The PDK used here is IHP SG13G2 with a modified .lib file: the timing, capacitance and power values were changed, while the .lef, .gds and wire RC files are unchanged. All results below are for the modified .lib, and differ from what the original PDK gives.

$ cat config.mk
export PLATFORM = ihp-sg13g2
export DESIGN_NAME = root_sched
export DESIGN_NICKNAME = d
export VERILOG_FILES = /design/src/rtl/root_sched_pkg.sv /design/src/rtl/rr_arbiter.sv /design/src/rtl/root_sched.sv
export SDC_FILE = /design/constraint.sdc
export NUM_CORES = 1
export LEC_CHECK = 0
export BUFFER_PORTS_ARGS = -buffer_cell sg13g2_buf_2
export CAP_MARGIN = 25
export CORE_AREA = 24 24 147 150
export DETAILED_ROUTE_END_ITERATION = 10
export DIE_AREA = 0 0 171 174
export LIB_FILES = /design/modified/sg13g2_stdcell_typ_1p20V_25C.lib
export SLEW_MARGIN = 20
export SYNTH_ARGS = -nofsm -noshare
export SYNTH_HDL_FRONTEND = slang
export SYNTH_SLANG_ARGS = --single-unit
$ cat constraint.sdc
create_clock -name clk -period 2.05 [get_ports clk]
set_input_delay 0.41 -clock clk [delete_from_list [all_inputs] [get_ports clk]]
set_output_delay 0.41 -clock clk [all_outputs]
set_load 0.05 [all_outputs]
$ cat src/rtl/root_sched_pkg.sv
// root_sched_pkg: shared state type and widths for the root engine scheduler
package root_sched_pkg;

    typedef enum logic [2:0] {IDLE, ISSUE, WAIT, RESP, FAULT} state_e;

    localparam int BASE_W = 10;
    localparam int EXP_W  = 3;
    localparam int DATA_W = 20;

    // Timeout counter must be able to hold the value TIMEOUT itself
    function automatic int cnt_w(input int timeout);
        return $clog2(timeout + 1);
    endfunction

endpackage

$ cat src/rtl/rr_arbiter.sv
// rr_arbiter: combinational round-robin grant, searching from the slot after last_grant
module rr_arbiter #(
    parameter int N_REQ = 4,
    parameter int ID_W  = $clog2(N_REQ)
) (
    input  logic [N_REQ-1:0] req,
    input  logic [ID_W-1:0]  last_grant,
    input  logic             en,
    output logic [N_REQ-1:0] grant,
    output logic [ID_W-1:0]  grant_id
);

    // Scan from farthest to nearest offset so the closest requester after last_grant wins
    always_comb begin
        int j;
        logic [ID_W-1:0] idx;
        grant    = '0;
        grant_id = '0;
        j        = 0;
        idx      = '0;
        for (int i = N_REQ; i >= 1; i--) begin
            j   = int'(last_grant) + i;
            j   = (j >= N_REQ) ? j - N_REQ : j;
            idx = ID_W'(j);
            if (en && req[idx]) begin
                grant      = '0;
                grant[idx] = 1'b1;
                grant_id   = idx;
            end
        end
    end

endmodule

$ cat src/rtl/root_sched.sv
// root_sched: round-robin sharing of one root engine with operand hold, id tagging and hang guard
module root_sched
    import root_sched_pkg::*;
#(
    parameter int N_REQ   = 4,
    parameter int ID_W    = 2,
    parameter int TIMEOUT = 255
) (
    input  logic                    clk,
    input  logic                    rst_n,
    input  logic [N_REQ-1:0]        req_valid,
    output logic [N_REQ-1:0]        req_ready,
    input  logic [N_REQ*BASE_W-1:0] req_base,
    input  logic [N_REQ*EXP_W-1:0]  req_exp,
    output logic                    rsp_valid,
    input  logic                    rsp_ready,
    output logic [ID_W-1:0]         rsp_id,
    output logic [DATA_W-1:0]       rsp_data,
    output logic                    rsp_error,
    output logic                    eng_in_valid,
    output logic [BASE_W-1:0]       eng_in_data_1,
    output logic [EXP_W-1:0]        eng_in_data_2,
    input  logic                    eng_out_valid,
    input  logic [DATA_W-1:0]       eng_out_data,
    output logic                    eng_fault
);

    localparam int CNT_W = cnt_w(TIMEOUT);

    state_e             state_q, state_d;
    logic [ID_W-1:0]    last_q, last_d;
    logic [ID_W-1:0]    id_q, id_d;
    logic [BASE_W-1:0]  base_q, base_d;
    logic [EXP_W-1:0]   exp_q, exp_d;
    logic [DATA_W-1:0]  data_q, data_d;
    logic               err_q, err_d;
    logic               fault_q, fault_d;
    logic [CNT_W-1:0]   cnt_q, cnt_d;
    logic [N_REQ-1:0]   gnt;
    logic [ID_W-1:0]    gnt_id;
    logic [BASE_W-1:0]  sel_base;
    logic [EXP_W-1:0]   sel_exp;

    rr_arbiter #(.N_REQ(N_REQ), .ID_W(ID_W)) u_arb (
        .req        (req_valid),
        .last_grant (last_q),
        .en         (state_q == IDLE || state_q == FAULT),
        .grant      (gnt),
        .grant_id   (gnt_id)
    );

    assign sel_base      = req_base[int'(gnt_id)*BASE_W +: BASE_W];
    assign sel_exp       = req_exp[int'(gnt_id)*EXP_W +: EXP_W];
    assign req_ready     = gnt & {N_REQ{rst_n}};
    assign rsp_valid     = state_q == RESP;
    assign eng_in_valid  = state_q == ISSUE;
    assign rsp_id        = id_q;
    assign rsp_data      = data_q;
    assign rsp_error     = err_q;
    assign eng_in_data_1 = base_q;
    assign eng_in_data_2 = exp_q;
    assign eng_fault     = fault_q;

    // Next-state logic: accept, issue, wait with timeout, hold response
    always_comb begin
        state_d = state_q;
        last_d  = last_q;
        id_d    = id_q;
        base_d  = base_q;
        exp_d   = exp_q;
        data_d  = data_q;
        err_d   = err_q;
        fault_d = fault_q;
        cnt_d   = cnt_q;
        case (state_q)
            IDLE, FAULT: begin
                if (|gnt) begin
                    last_d  = gnt_id;
                    id_d    = gnt_id;
                    data_d  = '0;
                    err_d   = (state_q == FAULT) || (sel_exp == '0);
                    state_d = ((state_q == FAULT) || (sel_exp == '0)) ? RESP : ISSUE;
                    if (state_q == IDLE) begin
                        base_d = sel_base;
                        exp_d  = sel_exp;
                    end
                end
            end
            ISSUE: begin
                cnt_d   = '0;
                state_d = WAIT;
            end
            WAIT: begin
                cnt_d = cnt_q + CNT_W'(1);
                if (eng_out_valid) begin
                    data_d  = eng_out_data;
                    err_d   = 1'b0;
                    state_d = RESP;
                end else if (cnt_q == CNT_W'(TIMEOUT - 1)) begin
                    data_d  = '0;
                    err_d   = 1'b1;
                    fault_d = 1'b1;
                    state_d = RESP;
                end
            end
            RESP: begin
                if (rsp_ready) state_d = fault_q ? FAULT : IDLE;
            end
            default: state_d = IDLE;
        endcase
    end

    // State and datapath registers, cleared asynchronously
    always_ff @(posedge clk or negedge rst_n) begin
        if (!rst_n) begin
            state_q <= IDLE;
            last_q  <= ID_W'(N_REQ - 1);
            id_q    <= '0;
            base_q  <= '0;
            exp_q   <= '0;
            data_q  <= '0;
            err_q   <= 1'b0;
            fault_q <= 1'b0;
            cnt_q   <= '0;
        end else begin
            state_q <= state_d;
            last_q  <= last_d;
            id_q    <= id_d;
            base_q  <= base_d;
            exp_q   <= exp_d;
            data_q  <= data_d;
            err_q   <= err_d;
            fault_q <= fault_d;
            cnt_q   <= cnt_d;
        end
    end

endmodule
$ cat ihp-sg13g2_excerpts/config.mk
# Excerpt of ihp-sg13g2/config.mk
# A value set with ?= is a default, which the design's own settings replace.
export DONT_USE_CELLS += \
sg13g2_lgcp_1 \
sg13g2_sighold \
sg13g2_slgcp_1 \
sg13g2_dfrbp_2
export MIN_ROUTING_LAYER    ?= Metal2
export MAX_ROUTING_LAYER    ?= Metal5
$ cat ihp-sg13g2_excerpts/tech.lef
# Excerpt of ihp-sg13g2/lef/sg13g2_tech.lef
LAYER Metal2
  TYPE ROUTING ;
  DIRECTION VERTICAL ;
  PITCH 0.48 ;
  WIDTH 0.20 ;
END Metal2
LAYER Metal3
  TYPE ROUTING ;
  DIRECTION HORIZONTAL ;
  PITCH 0.42 ;
  WIDTH 0.20 ;
END Metal3
LAYER Metal4
  TYPE ROUTING ;
  DIRECTION VERTICAL ;
  PITCH 0.48 ;
  WIDTH 0.20 ;
END Metal4
LAYER Metal5
  TYPE ROUTING ;
  DIRECTION HORIZONTAL ;
  PITCH 0.42 ;
  WIDTH 0.20 ;
END Metal5
# Excerpt of ihp-sg13g2/lef/sg13g2_stdcell.lef
SITE CoreSite
  CLASS CORE ;
  SIZE 0.48 BY 3.78 ;
END CoreSite
$ cat ihp-sg13g2_excerpts/setRC.tcl
# Excerpt of ihp-sg13g2/setRC.tcl
# kohm/um and pF/um, for estimates until the routed wires are extracted.
set_layer_rc -layer Metal2 -resistance 2.53519E-03 -capacitance 1.69121E-04
set_layer_rc -layer Metal3 -resistance 1.54329E-03 -capacitance 1.82832E-04
set_layer_rc -layer Metal4 -resistance 6.31424E-04 -capacitance 1.66454E-04
set_layer_rc -layer Metal5 -resistance 6.84051E-04 -capacitance 8.57431E-05
set_wire_rc -signal -resistance 2.07259E-03 -capacitance 1.73072E-04
set_wire_rc -clock -resistance 2.48603E-03 -capacitance 1.44812E-04
$ cat ihp-sg13g2_excerpts/modified/cells.lib
/* Modified .lib (not the original IHP SG13G2 values) */
/* Excerpt of the modified library that the flow read. Cells: for some kinds of gate, the type with
   the most total area after synthesis of the first run. Some cells of the worst setup path after
   synthesis of the first run are included. Some of that path's arcs have their delay table, with
   only the index points near the path's slews and loads. The other tables are samples, cut to their
   first index points. Other cells, attributes and tables are omitted. */
/* /design/modified/sg13g2_stdcell_typ_1p20V_25C.lib (modified) */
library (sg13g2_stdcell_typ_1p20V_25C) {
  delay_model : table_lookup;
  capacitive_load_unit (1,pf);
  leakage_power_unit : "1pW";
  time_unit : "1ns";
  voltage_unit : "1V";
  nom_voltage : 1.2;
  power_lut_template (POWER_7x7ds1) {
    variable_1 : input_transition_time;
    variable_2 : total_output_net_capacitance;
  }
  lu_table_template (TIMING_DELAY_7x7ds1) {
    variable_1 : input_net_transition;
    variable_2 : total_output_net_capacitance;
  }
  power_lut_template (passive_POWER_7x1ds1) {
    variable_1 : input_transition_time;
  }
  cell (sg13g2_a21oi_1) {
    area : 9.072;
    pin (Y) {
      direction : "output";
      function : "!((A1*A2)+B1)";
      timing () {
        related_pin : "A2";
        timing_sense : negative_unate;
        timing_type : combinational;
        cell_rise (TIMING_DELAY_7x7ds1) {
          index_1 ("0.0186, 0.0966, 0.174");
          index_2 ("0.001, 0.0234, 0.039");
          values ( \
            "0.0763742, 0.259167, 0.384749", \
            "0.115543, 0.305295, 0.431074", \
            "0.139189, 0.343992, 0.470981" \
          );
        }
      }
    }
    pin (A1) {
      direction : "input";
      capacitance : 0.00220016;
    }
    pin (A2) {
      direction : "input";
      capacitance : 0.00222613;
    }
    pin (B1) {
      direction : "input";
      capacitance : 0.00210115;
    }
  }
  cell (sg13g2_a22oi_1) {
    area : 10.8486;
    cell_leakage_power : 86.0963;
    pin (Y) {
      direction : "output";
      function : "!((A1*A2)+(B1*B2))";
      internal_power () {
        related_pin : "B2";
        rise_power (POWER_7x7ds1) {
          index_1 ("0.0186, 0.0966");
          index_2 ("0.001, 0.0234");
          values ( \
            "0.00490153, 0.00536437", \
            "0.00439994, 0.00493607" \
          );
        }
      }
    }
    pin (A1) {
      direction : "input";
      capacitance : 0.00226564;
    }
    pin (A2) {
      direction : "input";
      capacitance : 0.00225985;
    }
    pin (B1) {
      direction : "input";
      capacitance : 0.00221765;
    }
    pin (B2) {
      direction : "input";
      capacitance : 0.00220123;
    }
  }
  cell (sg13g2_and2_1) {
    area : 9.072;
    cell_leakage_power : 75.6855;
    pin (X) {
      direction : "output";
      function : "(A*B)";
      timing () {
        related_pin : "A";
        timing_sense : positive_unate;
        timing_type : combinational;
        cell_rise (TIMING_DELAY_7x7ds1) {
          index_1 ("0.0186, 0.0966, 0.174");
          index_2 ("0.001, 0.0234, 0.039");
          values ( \
            "0.0808829, 0.1648, 0.218118", \
            "0.120154, 0.205259, 0.258484", \
            "0.145925, 0.232038, 0.285539" \
          );
        }
      }
    }
    pin (A) {
      direction : "input";
      capacitance : 0.00241543;
    }
    pin (B) {
      direction : "input";
      capacitance : 0.00240931;
    }
  }
  cell (sg13g2_buf_2) {
    area : 9.072;
    pin (X) {
      direction : "output";
      function : "A";
      timing () {
        related_pin : "A";
        timing_sense : positive_unate;
        timing_type : combinational;
        cell_rise (TIMING_DELAY_7x7ds1) {
          index_1 ("0.0186, 0.0966");
          index_2 ("0.001, 0.0468");
          values ( \
            "0.0465367, 0.104748", \
            "0.077612, 0.13672" \
          );
        }
      }
    }
    pin (A) {
      direction : "input";
      capacitance : 0.00180729;
    }
  }
  cell (sg13g2_buf_4) {
    area : 14.5152;
    cell_leakage_power : 151.809;
    pin (X) {
      direction : "output";
      function : "A";
    }
    pin (A) {
      direction : "input";
      capacitance : 0.00255448;
    }
  }
  cell (sg13g2_dfrbpq_1) {
    area : 48.9888;
    cell_leakage_power : 229.732;
    pin (Q) {
      direction : "output";
      function : "IQ";
      timing () {
        related_pin : "CLK";
        timing_sense : non_unate;
        timing_type : rising_edge;
        cell_rise (TIMING_DELAY_7x7ds1) {
          index_1 ("0.0186, 0.0966, 0.174");
          index_2 ("0.001, 0.0234");
          values ( \
            "0.162564, 0.230418", \
            "0.201638, 0.27009", \
            "0.228334, 0.29666" \
          );
        }
      }
    }
    pin (CLK) {
      direction : "input";
      capacitance : 0.00196647;
      internal_power () {
        rise_power (passive_POWER_7x1ds1) {
          index_1 ("0.0186, 0.0966, 0.174");
          values ( \
            "0.0170121, 0.0164172, 0.0164578" \
          );
        }
      }
    }
    pin (D) {
      direction : "input";
      capacitance : 0.00100793;
    }
    pin (RESET_B) {
      direction : "input";
      capacitance : 0.00361153;
    }
    ff (IQ,IQN) {
      clear : "RESET_B'";
      clocked_on : "CLK";
      next_state : "D";
    }
  }
  cell (sg13g2_inv_1) {
    area : 5.4432;
    cell_leakage_power : 29.6115;
    pin (Y) {
      direction : "output";
      function : "!(A)";
      timing () {
        related_pin : "A";
        timing_sense : negative_unate;
        timing_type : combinational;
        cell_rise (TIMING_DELAY_7x7ds1) {
          index_1 ("0.0186, 0.0966, 0.174");
          index_2 ("0.001, 0.0234");
          values ( \
            "0.0248833, 0.102725", \
            "0.0481984, 0.154129", \
            "0.0598458, 0.194846" \
          );
        }
      }
    }
    pin (A) {
      direction : "input";
      capacitance : 0.00306817;
    }
  }
  cell (sg13g2_mux2_1) {
    area : 18.144;
    pin (X) {
      direction : "output";
      function : "(!S*A0)+(S*A1)";
      timing () {
        related_pin : "A1";
        timing_sense : positive_unate;
        timing_type : combinational;
        cell_rise (TIMING_DELAY_7x7ds1) {
          index_1 ("0.0186, 0.0966, 0.174");
          index_2 ("0.001, 0.0234");
          values ( \
            "0.0717579, 0.142767", \
            "0.103674, 0.176269", \
            "0.125073, 0.200119" \
          );
        }
      }
    }
    pin (A0) {
      direction : "input";
      capacitance : 0.00255811;
    }
    pin (A1) {
      direction : "input";
      capacitance : 0.00265384;
    }
    pin (S) {
      direction : "input";
      capacitance : 0.00464629;
    }
  }
  cell (sg13g2_mux4_1) {
    area : 38.1024;
    cell_leakage_power : 334.782;
    pin (X) {
      direction : "output";
      function : "(A0*(!S0*!S1))+(A1*(S0*!S1))+(A2*(!S0*S1))+(A3*(S0*S1))";
      internal_power () {
        related_pin : "S1";
        rise_power (POWER_7x7ds1) {
          index_1 ("0.0186, 0.0966, 0.174");
          index_2 ("0.001, 0.0234, 0.039");
          values ( \
            "0.011006, 0.0114488, 0.0115164", \
            "0.0114402, 0.0119766, 0.0120118", \
            "0.0118427, 0.0122484, 0.0123549" \
          );
        }
      }
    }
    pin (A0) {
      direction : "input";
      capacitance : 0.00255981;
    }
    pin (A1) {
      direction : "input";
      capacitance : 0.00253896;
    }
    pin (A2) {
      direction : "input";
      capacitance : 0.00255857;
    }
    pin (A3) {
      direction : "input";
      capacitance : 0.00261539;
    }
    pin (S0) {
      direction : "input";
      capacitance : 0.00758888;
    }
    pin (S1) {
      direction : "input";
      capacitance : 0.00461661;
    }
  }
  cell (sg13g2_nand2_1) {
    area : 7.2576;
    cell_leakage_power : 47.9349;
    pin (Y) {
      direction : "output";
      function : "!(A*B)";
      timing () {
        related_pin : "B";
        timing_sense : negative_unate;
        timing_type : combinational;
        cell_rise (TIMING_DELAY_7x7ds1) {
          index_1 ("0.0186, 0.0966, 0.174");
          index_2 ("0.001, 0.0234");
          values ( \
            "0.0333637, 0.113699", \
            "0.0658181, 0.168176", \
            "0.0830818, 0.211806" \
          );
        }
      }
    }
    pin (A) {
      direction : "input";
      capacitance : 0.00236646;
    }
    pin (B) {
      direction : "input";
      capacitance : 0.00244206;
    }
  }
  cell (sg13g2_nor2b_1) {
    area : 9.072;
    pin (Y) {
      direction : "output";
      function : "!(A+!B_N)";
      timing () {
        related_pin : "A";
        timing_sense : negative_unate;
        timing_type : combinational;
        cell_rise (TIMING_DELAY_7x7ds1) {
          index_1 ("0.0186, 0.0966");
          index_2 ("0.0234, 0.039, 0.0648");
          values ( \
            "0.193301, 0.296994, 0.467599", \
            "0.233864, 0.337689, 0.508942" \
          );
        }
      }
    }
    pin (A) {
      direction : "input";
      capacitance : 0.00204644;
    }
    pin (B_N) {
      direction : "input";
      capacitance : 0.00158615;
    }
  }
  cell (sg13g2_nor3_1) {
    area : 9.072;
    cell_leakage_power : 47.5421;
    pin (Y) {
      direction : "output";
      function : "!(A+B+C)";
    }
    pin (A) {
      direction : "input";
      capacitance : 0.00210769;
    }
    pin (B) {
      direction : "input";
      capacitance : 0.00211558;
    }
    pin (C) {
      direction : "input";
      capacitance : 0.00202913;
    }
  }
  cell (sg13g2_o21ai_1) {
    area : 9.072;
    cell_leakage_power : 101.312;
    pin (Y) {
      direction : "output";
      function : "!((A1+A2)*B1)";
      timing () {
        related_pin : "A1";
        timing_sense : negative_unate;
        timing_type : combinational;
        cell_rise (TIMING_DELAY_7x7ds1) {
          index_1 ("0.0186, 0.0966, 0.174");
          index_2 ("0.001, 0.0234, 0.039");
          values ( \
            "0.0581521, 0.194555, 0.287956", \
            "0.082953, 0.222748, 0.316395", \
            "0.0990791, 0.246876, 0.340865" \
          );
        }
      }
    }
    pin (A1) {
      direction : "input";
      capacitance : 0.00262981;
    }
    pin (A2) {
      direction : "input";
      capacitance : 0.00260567;
    }
    pin (B1) {
      direction : "input";
      capacitance : 0.00250351;
    }
  }
  cell (sg13g2_or2_1) {
    area : 9.072;
    cell_leakage_power : 99.9586;
    pin (X) {
      direction : "output";
      function : "(A+B)";
      timing () {
        related_pin : "A";
        timing_sense : positive_unate;
        timing_type : combinational;
        cell_rise (TIMING_DELAY_7x7ds1) {
          index_1 ("0.0186, 0.0966, 0.174");
          index_2 ("0.001, 0.0234, 0.039");
          values ( \
            "0.0535484, 0.116224, 0.157485", \
            "0.0888539, 0.152027, 0.193338", \
            "0.111622, 0.175621, 0.216894" \
          );
        }
      }
    }
    pin (A) {
      direction : "input";
      capacitance : 0.0017775;
    }
    pin (B) {
      direction : "input";
      capacitance : 0.00165393;
    }
  }
  cell (sg13g2_xnor2_1) {
    area : 14.5152;
    cell_leakage_power : 126.599;
    pin (Y) {
      direction : "output";
      function : "!(A^B)";
      timing () {
        related_pin : "A";
        timing_sense : non_unate;
        timing_type : combinational;
        cell_rise (TIMING_DELAY_7x7ds1) {
          index_1 ("0.0186, 0.0966, 0.174");
          index_2 ("0.001, 0.0234, 0.039");
          values ( \
            "0.0636434, 0.218106, 0.323326", \
            "0.0958672, 0.255742, 0.361388", \
            "0.115885, 0.288249, 0.394808" \
          );
        }
      }
    }
    pin (A) {
      direction : "input";
      capacitance : 0.0059591;
    }
    pin (B) {
      direction : "input";
      capacitance : 0.00539361;
    }
  }
}
Results with the modified .lib:
---- Use of the excerpt's cells after synthesis of the first run ----
cells by type
  cell              number  area (um2)
  dfrbpq_1          50      2449.4
  mux4_1            12      457.2
  mux2_1            17      308.4
  a22oi_1           24      260.4
  o21ai_1           25      226.8
  inv_1             32      174.2
  nand2_1           18      130.6
  a21oi_1           14      127.0
  nor3_1            13      117.9
  buf_4             5       72.6
  and2_1            7       63.5
  buf_2             7       63.5
  nor2b_1           6       54.4
  or2_1             5       45.4
  xnor2_1           3       43.5
  other types (20)  75      832.8
  all cells         313     5427.8

---- Slew, load and delay along the worst setup path after synthesis of the first run ----
Ideal clock, no wire load.
start of the path
  path type ............................... input to output
  arrival at the input port ............... 0.4100 ns
arcs
  cell     timing arc  transitions  input slew (ns)  fanout  load capacitance (pF)  cell delay (ns)  output arrival (ns)
  buf_2    A->X        rise->rise   0.0000           10      0.0246                 0.0690           0.4790
  mux2_1   A1->X       rise->rise   0.0502           1       0.0025                 0.0896           0.5686
  nand3_1  C->Y        rise->fall   0.0305           2       0.0047                 0.1052           0.6738
  nand2_1  B->Y        fall->rise   0.0838           2       0.0053                 0.0795           0.7534
  nand4_1  C->Y        rise->fall   0.0598           1       0.0022                 0.1289           0.8823
  a21oi_1  A2->Y       fall->rise   0.0917           1       0.0022                 0.1228           1.0052
  a21oi_1  B1->Y       rise->fall   0.0714           1       0.0020                 0.0557           1.0608
  nor2b_1  A->Y        fall->rise   0.0634           1       0.0500                 0.3932           1.4541
at the end point
  arrival ................................. 1.4541 ns
  data required time ...................... 1.6400 ns
  path slack .............................. 0.1859 ns

Results with the modified .lib:
==> metrics.txt, run 1 <==
outcome=finished, final reports clean; pin count of the biggest net entering global routing=9; crit path launch type=flop; Syn Inst Count=313; area of the multi-input gates=0.00250 mm2; Netlist Area Pre-Place=0.00543 mm2; Skew-Pair Late Insertion Delay=180 ps; NumNets Final=537; Area Overhead vs Synth=22.9%; max incr delay on CP=270 ps; RSZ-0062 raised after global routing=false; wire length on Metal4=199 um; Max Cap Viol=0; Metal3 wire len=5.67 mm; # fillers=916; Mapped Avg Cell Area=17.3 um2; Die H=174 um; top cells by count, synth=50 x dfrbpq_1, 32 x inv_1, 25 x o21ai_1, 24 x a22oi_1, 18 x nand2_1; Rel. slew slack=0.865; Layout Skew=10.4 ps; Core ar.=0.0149 mm2; Worst-Margin Slew=339 ps; Pre-antenna DRT Iters=4; critical-path cell list=buf_1 -> mux2_1 -> nand3_1 -> nand2_1 -> nand4_1 -> a21oi_1 -> a21oi_1 -> nor2b_1 -> buf_2; post-layout min period=1900 ps; HP Class=reg -> reg; post-detail-place hpwl=11.6 mm; Critical Path AT=1490 ps; DRT iter0 DRCs=164; Non-Filler Instances=461; share of post-route cells with drive strength above 1=0.317; Distinct cells, synth=35; leakage power=293 nW; main flop type after synthesis=dfrbpq_1; Req. time, crit path=1640 ps; total track usage=0.0605; Worst-path clk slew=40 ps; register area share after synthesis=0.451; CTS Buffer Depth=2; Tap Count=0; DRC=0; ant diodes=0; H-Tree Depth=3; Synth top area share=0.451; slowest stage cell, crit path=dfrbpq_1; YS warnings=1; WL Metal2=7.78 mm; vias per cell=6.02; Register Area=0.00245 mm2; Setup crit end kind=output port; Design Area, Final=0.00667 mm2; power density over the cells=964 mW/mm2; Die ar.=0.0298 mm2; final hold viol count=0; Fin Setup TNS=0 ps; dpl cells=446; Die Wd=171 um; routed len/inst=29.6 um; CTS tree=done; hold_ws=293 ps; Top Metal Used=Metal5; max-fanout violation count=0; period utilization=0.929; CP dominant cell by count=a21oi_1; cell with the most instances after synthesis=dfrbpq_1; FMAX=0.525 GHz; Synth Register Bits=50; Final GP Congestion=0.545; placed cell area=0.00648 mm2; IO buf count=122; I/O pin count=123; area leader, netlist=dfrbpq_1; max-slew violations=0; syn nets=393; clock buffer count from CTS=9; Final setup violation count=0; clk root buf=buf_4; Via Count=2773; CP top delay family=simple AND/OR/NAND/NOR gates; Max Fanout on Critical Path=8; Rows=32; initial antenna violation count=0; top cells by area, synth=dfrbpq_1 45%, mux4_1 8.4%, mux2_1 5.7%; maximum VDD drop=0.0109 V; CTS sink count=50; initial core utilization=0.365; global-route wire length before repair=20.4 mm; CP Class=reg -> out; post-route ant nets=0; grt ovf=0; Routed WL=13.7 mm; vias in the first global route=2902; Buf+Inv Stages, Crit Path=2
state kept, by name, summed over array words and instances, names as in the netlist:
name	flops
rsp_data	20
eng_fault	1
rsp_error	1
state_q	3
eng_in_data_1	10
eng_in_data_2	3
cnt_q	8
rsp_id	2
last_q	2
path summary, 6_finish.rpt:
check | end | from | depth (start not counted) | slack, ps
max | req_ready[3] | last_q[1]$_DFFE_PN1P_ | 9 | 150
min | cnt_q[7]$_DFFE_PN0P_ | cnt_q[7]$_DFFE_PN0P_ | 1 | 290
max reg2reg | rsp_error$_DFFE_PN0P_ | last_q[1]$_DFFE_PN1P_ | 9 | 210
min reg2reg | cnt_q[7]$_DFFE_PN0P_ | cnt_q[7]$_DFFE_PN0P_ | 1 | 290
max in group asynchronous | eng_in_data_1[2]$_DFFE_PN0P_ | rst_n | 6 | 760
min in group asynchronous | last_q[0]$_DFFE_PN1P_ | rst_n | 2 | 580
report_power, final:
part           switching [W]  internal [W]
combinational        0.00143       0.00145
clock               0.000176      0.000256
sequential          0.000148       0.00298
area by class of cell:
cell class,count,share of cell area
Multi-Input combinational cell,207,0.374
Sequential cell,50,0.367
Timing Repair Buffer,156,0.203
Clock buffer,15,0.0277
Inverter,33,0.0272
logic make-up after synthesis:
logic type	Yosys count	synth area share
xor gates and xnor gates	4	0.0107
buffers and inverters	56	0.0893
muxes	30	0.145
DFF	50	0.451
AOI/OAI and AO/OA	72	0.136
and+or+nand+nor	101	0.168
worst register-to-register path, delay by kind of cell (launching register included):
| kind | cells | stage delay, ps |
|---|---|---|
| AOI/OAI and AO/OA | 4 | 630 |
| and+or+nand+nor | 1 | 140 |
| DFF | 1 | 270 |
| buffers and inverters | 2 | 240 |
| muxes | 2 | 390 |
metal layers:
layer   track usage  vias up
Metal5            0        -
Metal4            0        2
Metal3       0.0909       42
Metal2        0.158     1283
Metal1            -     1446
through the flow:
stage,worst slack [ps],utilization,power (W)
floorplan,186,-,0.00546
global placement,98.3,0.436,0.00601
detailed placement,47.7,0.436,0.00605
CTS,90.5,0.449,0.00647
global route,4.10,0.449,0.00672
finish,145,0.449,0.00643
layout by cell type, fill, tap and decap left out, drive strengths merged, types with 4 or more instances in the layout:
| master | Yosys | final |
|---|---|---|
| or2 | 5 | 5 |
| nor2b | 7 | 7 |
| mux2 | 18 | 18 |
| buf | 23 | 171 |
| a21oi | 15 | 15 |
| a21o | 5 | 5 |
| nor3 | 13 | 13 |
| nor2 | 17 | 17 |
| a22oi | 24 | 24 |
| nand4 | 5 | 5 |
| mux4 | 12 | 12 |
| nand3 | 10 | 10 |
| o21ai | 25 | 25 |
| and2 | 7 | 7 |
| nand2 | 18 | 18 |
| inv | 33 | 33 |
| dfrbpq | 50 | 50 |
| nand3b | 4 | 4 |
| nand2b | 8 | 8 |
repair_timing:
action / CTS / global route
setup buffers: 0 / 0
endpoints found under the setup margin: 0 / 1
hold buffers: 0 / 0
gates resized for setup: 0 / 1
(Power assumes the default switching activity.)
==> run 2, diff against run 1 <==
--- a/config.mk
+++ b/config.mk
@@ -11,6 +11,7 @@
 export DETAILED_ROUTE_END_ITERATION = 10
 export DIE_AREA = 0 0 171 174
 export LIB_FILES = /design/modified/sg13g2_stdcell_typ_1p20V_25C.lib
+export SETUP_SLACK_MARGIN = 0.4
 export SLEW_MARGIN = 20
 export SYNTH_ARGS = -nofsm -noshare
 export SYNTH_HDL_FRONTEND = slang
Results with the modified .lib:
==> run 2 against run 1 <==
Sequential share of layout area is 2.9 points lower. Core utilization is 4.0 points higher. Routed wire length is 7.1% higher. Critical endpoint is now eng_in_data_1[9]$_DFFE_PN0P_. Largest power group is now combinational cells.
==> metrics.txt, run 2 (synthesized netlist as in run 1, its figures left out) <==
Critical Path AT=1770 ps; Setup crit end kind=flop; period utilization=0.842; critical path depth in cells=13; R2R Setup Slk=320 ps; max reg flops=20; clock buffer count from CTS=9; area of the multi-input gates=0.00257 mm2; Die H=174 um; Fin Setup TNS=0 ps; worst r2r path cells=13; initial core utilization=0.365; max-slew violations=0; Metal3 wire len=5.95 mm; pin count of the biggest net entering global routing=9; Post-CTS Hold Fix Bufs=0; max-fanout violation count=0; vias per cell=5.97; Pre-antenna DRT Iters=4; Routed WL=14.6 mm; placed cell area=0.00652 mm2; share of post-route cells with drive strength above 1=0.352; Register Area=0.00246 mm2; I/O pin count=123; total track usage=0.0635; CTS tree=done; Max Cap Viol=0; HP Class=reg -> reg; clk root buf=buf_4; CP Class=reg -> reg; outcome=finished, final reports clean; Req. time, crit path=2100 ps; CTS sink count=50; post-layout min period=1730 ps; routed len/inst=28.7 um; most common cell after layout, fill and taps aside=buf_2; RSZ-0062 raised after global routing=true; reg2reg start=last_q[1]$_DFFE_PN1P_; Skew-Pair Late Insertion Delay=180 ps; H-Tree Depth=3; CTS Buffer Depth=2; Worst-Margin Slew=343 ps; Max Fanout on Critical Path=7; maximum VDD drop=0.0104 V; Rows=32; CP dominant cell by count=buf_1; Layout Skew=8.69 ps; Crit. Startpoint=last_q[1]$_DFFE_PN1P_; Worst-path clk slew=40 ps; IO buf count=122; Design Area, Final=0.00727 mm2; Die Wd=171 um; Final setup violation count=0; initial antenna violation count=0; max incr delay on CP=260 ps; WL Metal2=8.28 mm; Buf+Inv Stages, Crit Path=6; FMAX=0.580 GHz; wire length on Metal4=386 um; post-detail-place hpwl=11.6 mm; slowest stage cell, crit path=a221oi_1; most frequent cells in the layout=127 x buf_2, 67 x buf_1, 46 x dfrbpq_1; DRC=0; # fillers=887; R2R Path End=eng_in_data_1[9]$_DFFE_PN0P_; Area Overhead vs Synth=33.9%; leakage power=276 nW; power density over the cells=948 mW/mm2; Tap Count=0; NumNets Final=585; crit path launch type=flop; post-route ant nets=0; Rel. slew slack=0.863; final hold viol count=0; Core ar.=0.0149 mm2; critical-path cell list=buf_8 -> mux2_1 -> nand3_1 -> buf_1 -> buf_1 -> buf_1 -> nand3_1 -> a221oi_1 -> buf_2 -> o21ai_1 -> nor2_2 -> buf_4 -> mux2_1; vias in the first global route=2975; Via Count=3037; CP Capture Point=eng_in_data_1[9]$_DFFE_PN0P_; grt ovf=0; ant diodes=0; Final GP Congestion=0.538; global-route wire length before repair=21.4 mm; CP top delay family=buffers and inverters; Die ar.=0.0298 mm2; DRT iter0 DRCs=214
[run 2: power breakdown]
group          switching, W  internal, W
logic               0.00155      0.00178
registers          0.000142      0.00299
clock network      0.000175     0.000256
total               0.00186      0.00503
[run 2: worst reg2reg max path: cells and delay by family (launching register included)]
family                 cells  stage delay [ps]
buffers and inverters      6              460
DFF                        1              210
AOI/OAI and AO/OA          2              340
and+or+nand+nor            3              300
muxes                      2              290
[run 2: area by class of cell]
type	count	area share
flip-flops and latches	50	0.338
repair buffers	204	0.257
inverters	33	0.0252
clock buffers	15	0.0255
multi-input cells	207	0.354
[run 2: metrics by stage]
stage	worst slack, ps	utilization	hold WS [ps]	cells	power, W
4_1_cts	354	0.468	300	481	0.00667
2_1_floorplan	352	-	262	313	0.00548
5_1_grt	182	0.489	304	509	0.00720
3_3_place_gp	138	0.438	282	449	0.00602
6_report	325	0.489	298	509	0.00689
3_5_place_dp	86.8	0.438	288	449	0.00606
[run 2: worst min-delay path by stage]
stage	from	to	slack, ps	cells after the start
2_1_floorplan	cnt_q[7]$_DFFE_PN0P_	cnt_q[7]$_DFFE_PN0P_	260	1
3_3_place_gp	cnt_q[7]$_DFFE_PN0P_	cnt_q[7]$_DFFE_PN0P_	280	1
3_5_place_dp	cnt_q[7]$_DFFE_PN0P_	cnt_q[7]$_DFFE_PN0P_	290	1
4_1_cts	cnt_q[7]$_DFFE_PN0P_	cnt_q[7]$_DFFE_PN0P_	300	1
5_1_grt	cnt_q[7]$_DFFE_PN0P_	cnt_q[7]$_DFFE_PN0P_	300	1
6_report	cnt_q[7]$_DFFE_PN0P_	cnt_q[7]$_DFFE_PN0P_	300	1
[run 2: layer usage]
metal   track usage  vias to the layer above  part of all wire
Metal2        0.168                     1402              0.57
Metal3       0.0928                       85              0.41
Metal5            0                        -                 0
Metal1            -                     1550                 -
Metal4     0.000442                        0             0.026
[run 2: repair_timing]
action                     CTS  global route
setup buffers               17            28
pin swaps                   19            38
setup endpoints to repair   41            42
gates cloned                 0             0
resized for setup           30            21
==> run 3, diff against run 2 <==
==> constraint.sdc (replaced) <==
create_clock -name clk -period 1.8 [get_ports clk]
set_input_delay 0.36 -clock clk [delete_from_list [all_inputs] [get_ports clk]]
set_output_delay 0.36 -clock clk [all_outputs]
set_load 0.05 [all_outputs]
Results with the modified .lib:
==> run 3 against run 2 <==
Flip-flop and latch count unchanged. Clock power rose by 15%. Clock-buffer cell count unchanged. Via count rose by 0.89%. Power increased by 22%. Worst setup slack lost 230 ps.
==> metrics.txt, run 3 (synthesized netlist as in run 1, its figures left out) <==
pin count of the biggest net entering global routing=9; Routed WL=14.5 mm; share of post-route cells with drive strength above 1=0.382; max reg flops=20; CTS tree=done; CTS sink count=50; vias in the first global route=3082; Area Overhead vs Synth=43.1%; Setup crit end kind=flop; max-slew violations=0; clk root buf=buf_4; clock buffer count from CTS=9; Buf+Inv Stages, Crit Path=10; CP dominant cell by count=buf_1; worst r2r path cells=16; Rows=32; critical-path cell list=buf_8 -> buf_8 -> mux2_1 -> a221oi_1 -> nand2b_1 -> nand3b_1 -> o21ai_1 -> buf_1 -> buf_1 -> buf_1 -> buf_1 -> buf_1 -> buf_1 -> buf_1 -> buf_1 -> o21ai_1; reg2reg start=last_q[0]$_DFFE_PN1P_; RSZ-0062 raised after global routing=true; HP Class=reg -> reg; WL Metal2=8.26 mm; initial core utilization=0.365; slowest stage cell, crit path=dfrbpq_2; R2R Path End=state_q[0]$_DFFE_PN0P_; IO buf count=122; CP Capture Point=state_q[0]$_DFFE_PN0P_; Die Wd=171 um; total track usage=0.0629; Crit. Startpoint=last_q[0]$_DFFE_PN1P_; Non-Filler Instances=539; global-route wire length before repair=21.2 mm; Rel. slew slack=0.908; Final Util=0.523; DRT iter0 DRCs=161; power density over the cells=1080 mW/mm2; Tap Count=0; Req. time, crit path=1860 ps; Skew-Pair Late Insertion Delay=180 ps; final hold viol count=0; CP Class=reg -> reg; max incr delay on CP=220 ps; dpl cells=460; Layout Skew=7.68 ps; Die ar.=0.0298 mm2; most common cell after layout, fill and taps aside=buf_2; Critical Path AT=1770 ps; CP top delay family=buffers and inverters; outcome=finished, final reports clean; Max Cap Viol=0; Place WS=-52.6 ps; grt ovf=0; CTS Buffer Depth=2; R2R Setup Slk=90 ps; # fillers=851; vias per cell=5.68; ant diodes=0; NumNets Final=615; Setup WS post-layout=91.0 ps; Post-CTS Hold Fix Bufs=0; initial antenna violation count=0; H-Tree Depth=3; Via Count=3064; Max Fanout on Critical Path=3; post-layout min period=1710 ps; post-route ant nets=0; Worst-Margin Slew=231 ps; Worst-path clk slew=40 ps; leakage power=265 nW; max-fanout violation count=0; Core ar.=0.0149 mm2; crit path launch type=flop; DRC=0; critical path depth in cells=16; Die H=174 um; routed len/inst=27.0 um; period utilization=0.949; Pre-antenna DRT Iters=4; Final setup violation count=0; maximum VDD drop=0.0559 V; I/O pin count=123; Final GP Congestion=0.553; most frequent cells in the layout=145 x buf_2, 72 x buf_1, 47 x dfrbpq_1; post-detail-place hpwl=11.4 mm; FMAX=0.585 GHz; Metal3 wire len=5.80 mm; wire length on Metal4=465 um
run 3: cell types whose count changed in the layout (fill, tap and decap cells not counted), moves of 2 or more:
cell / delta
buf_4: -6
inv_2: +2
nor2_1: -2
buf_2: +18
inv_1: -3
nor2_2: +2
buf_16: +3
buf_8: +10
buf_1: +5
run 3: worst register-to-register path, stage by stage, from the launching register on:
cell      delay (ps)
dfrbpq_2         220
buf_8             70
buf_8             50
mux2_1           150
a221oi_1         210
nand2b_1         160
nand3b_1         110
o21ai_1          130
buf_1             90
buf_1             60
buf_1             50
buf_1             50
buf_1             50
buf_1             50
buf_1             50
buf_1             50
o21ai_1           30
run 3: metal layers:
layer,up-vias,part of all wire,track usage
Metal5,-,0,0
Metal4,0,0.032,0
Metal3,75,0.40,0.0909
Metal2,1378,0.57,0.169
Metal1,1611,-,-
run 3: per-stage QoR:
step | power (W) | instance area (um2) | hold slack (ps) | TNS, ps
2_1_floorplan | 0.00633 | 5580 | 262 | 0
3_3_place_gp | 0.00694 | 6640 | 277 | -38.2
3_5_place_dp | 0.00698 | 6640 | 285 | -620
4_1_cts | 0.00803 | 7450 | 296 | 0
5_1_grt | 0.00876 | 7770 | 313 | -165
6_report | 0.00838 | 7770 | 293 | 0
run 3: power breakdown:
part / switching, W / internal [W]
Clock: 0.000204 / 0.000292
Sequential: 0.000146 / 0.00341
Combinational: 0.00184 / 0.00249
run 3: worst min path at each step:
stage	from	to	slack (ps)	cells past startpoint
after floorplan	cnt_q[7]$_DFFE_PN0P_	cnt_q[7]$_DFFE_PN0P_	260	1
after global placement	eng_in_data_2[1]$_DFFE_PN0P_	eng_in_data_2[1]$_DFFE_PN0P_	280	2
after detailed placement	cnt_q[7]$_DFFE_PN0P_	cnt_q[7]$_DFFE_PN0P_	280	1
after CTS	cnt_q[7]$_DFFE_PN0P_	cnt_q[7]$_DFFE_PN0P_	300	1
after global routing	rsp_ready	state_q[0]$_DFFE_PN0P_	310	2
final	eng_in_data_2[1]$_DFFE_PN0P_	eng_in_data_2[1]$_DFFE_PN0P_	290	2
run 3: layout make-up:
cell class	instances	area, um2	area share
Multi-Input combinational cell	207	2570	0.331
Sequential cell	50	2450	0.316
Timing Repair Buffer	234	2360	0.303
Inverter	33	200	0.0257
Clock buffer	15	185	0.0238
run 3: what timing repair did:
action / CTS / global route
cloned: 0 / 0
gates resized for setup: 55 / 30
pin swaps: 28 / 21
setup endpoints to repair: 45 / 47
setup buffers: 46 / 18
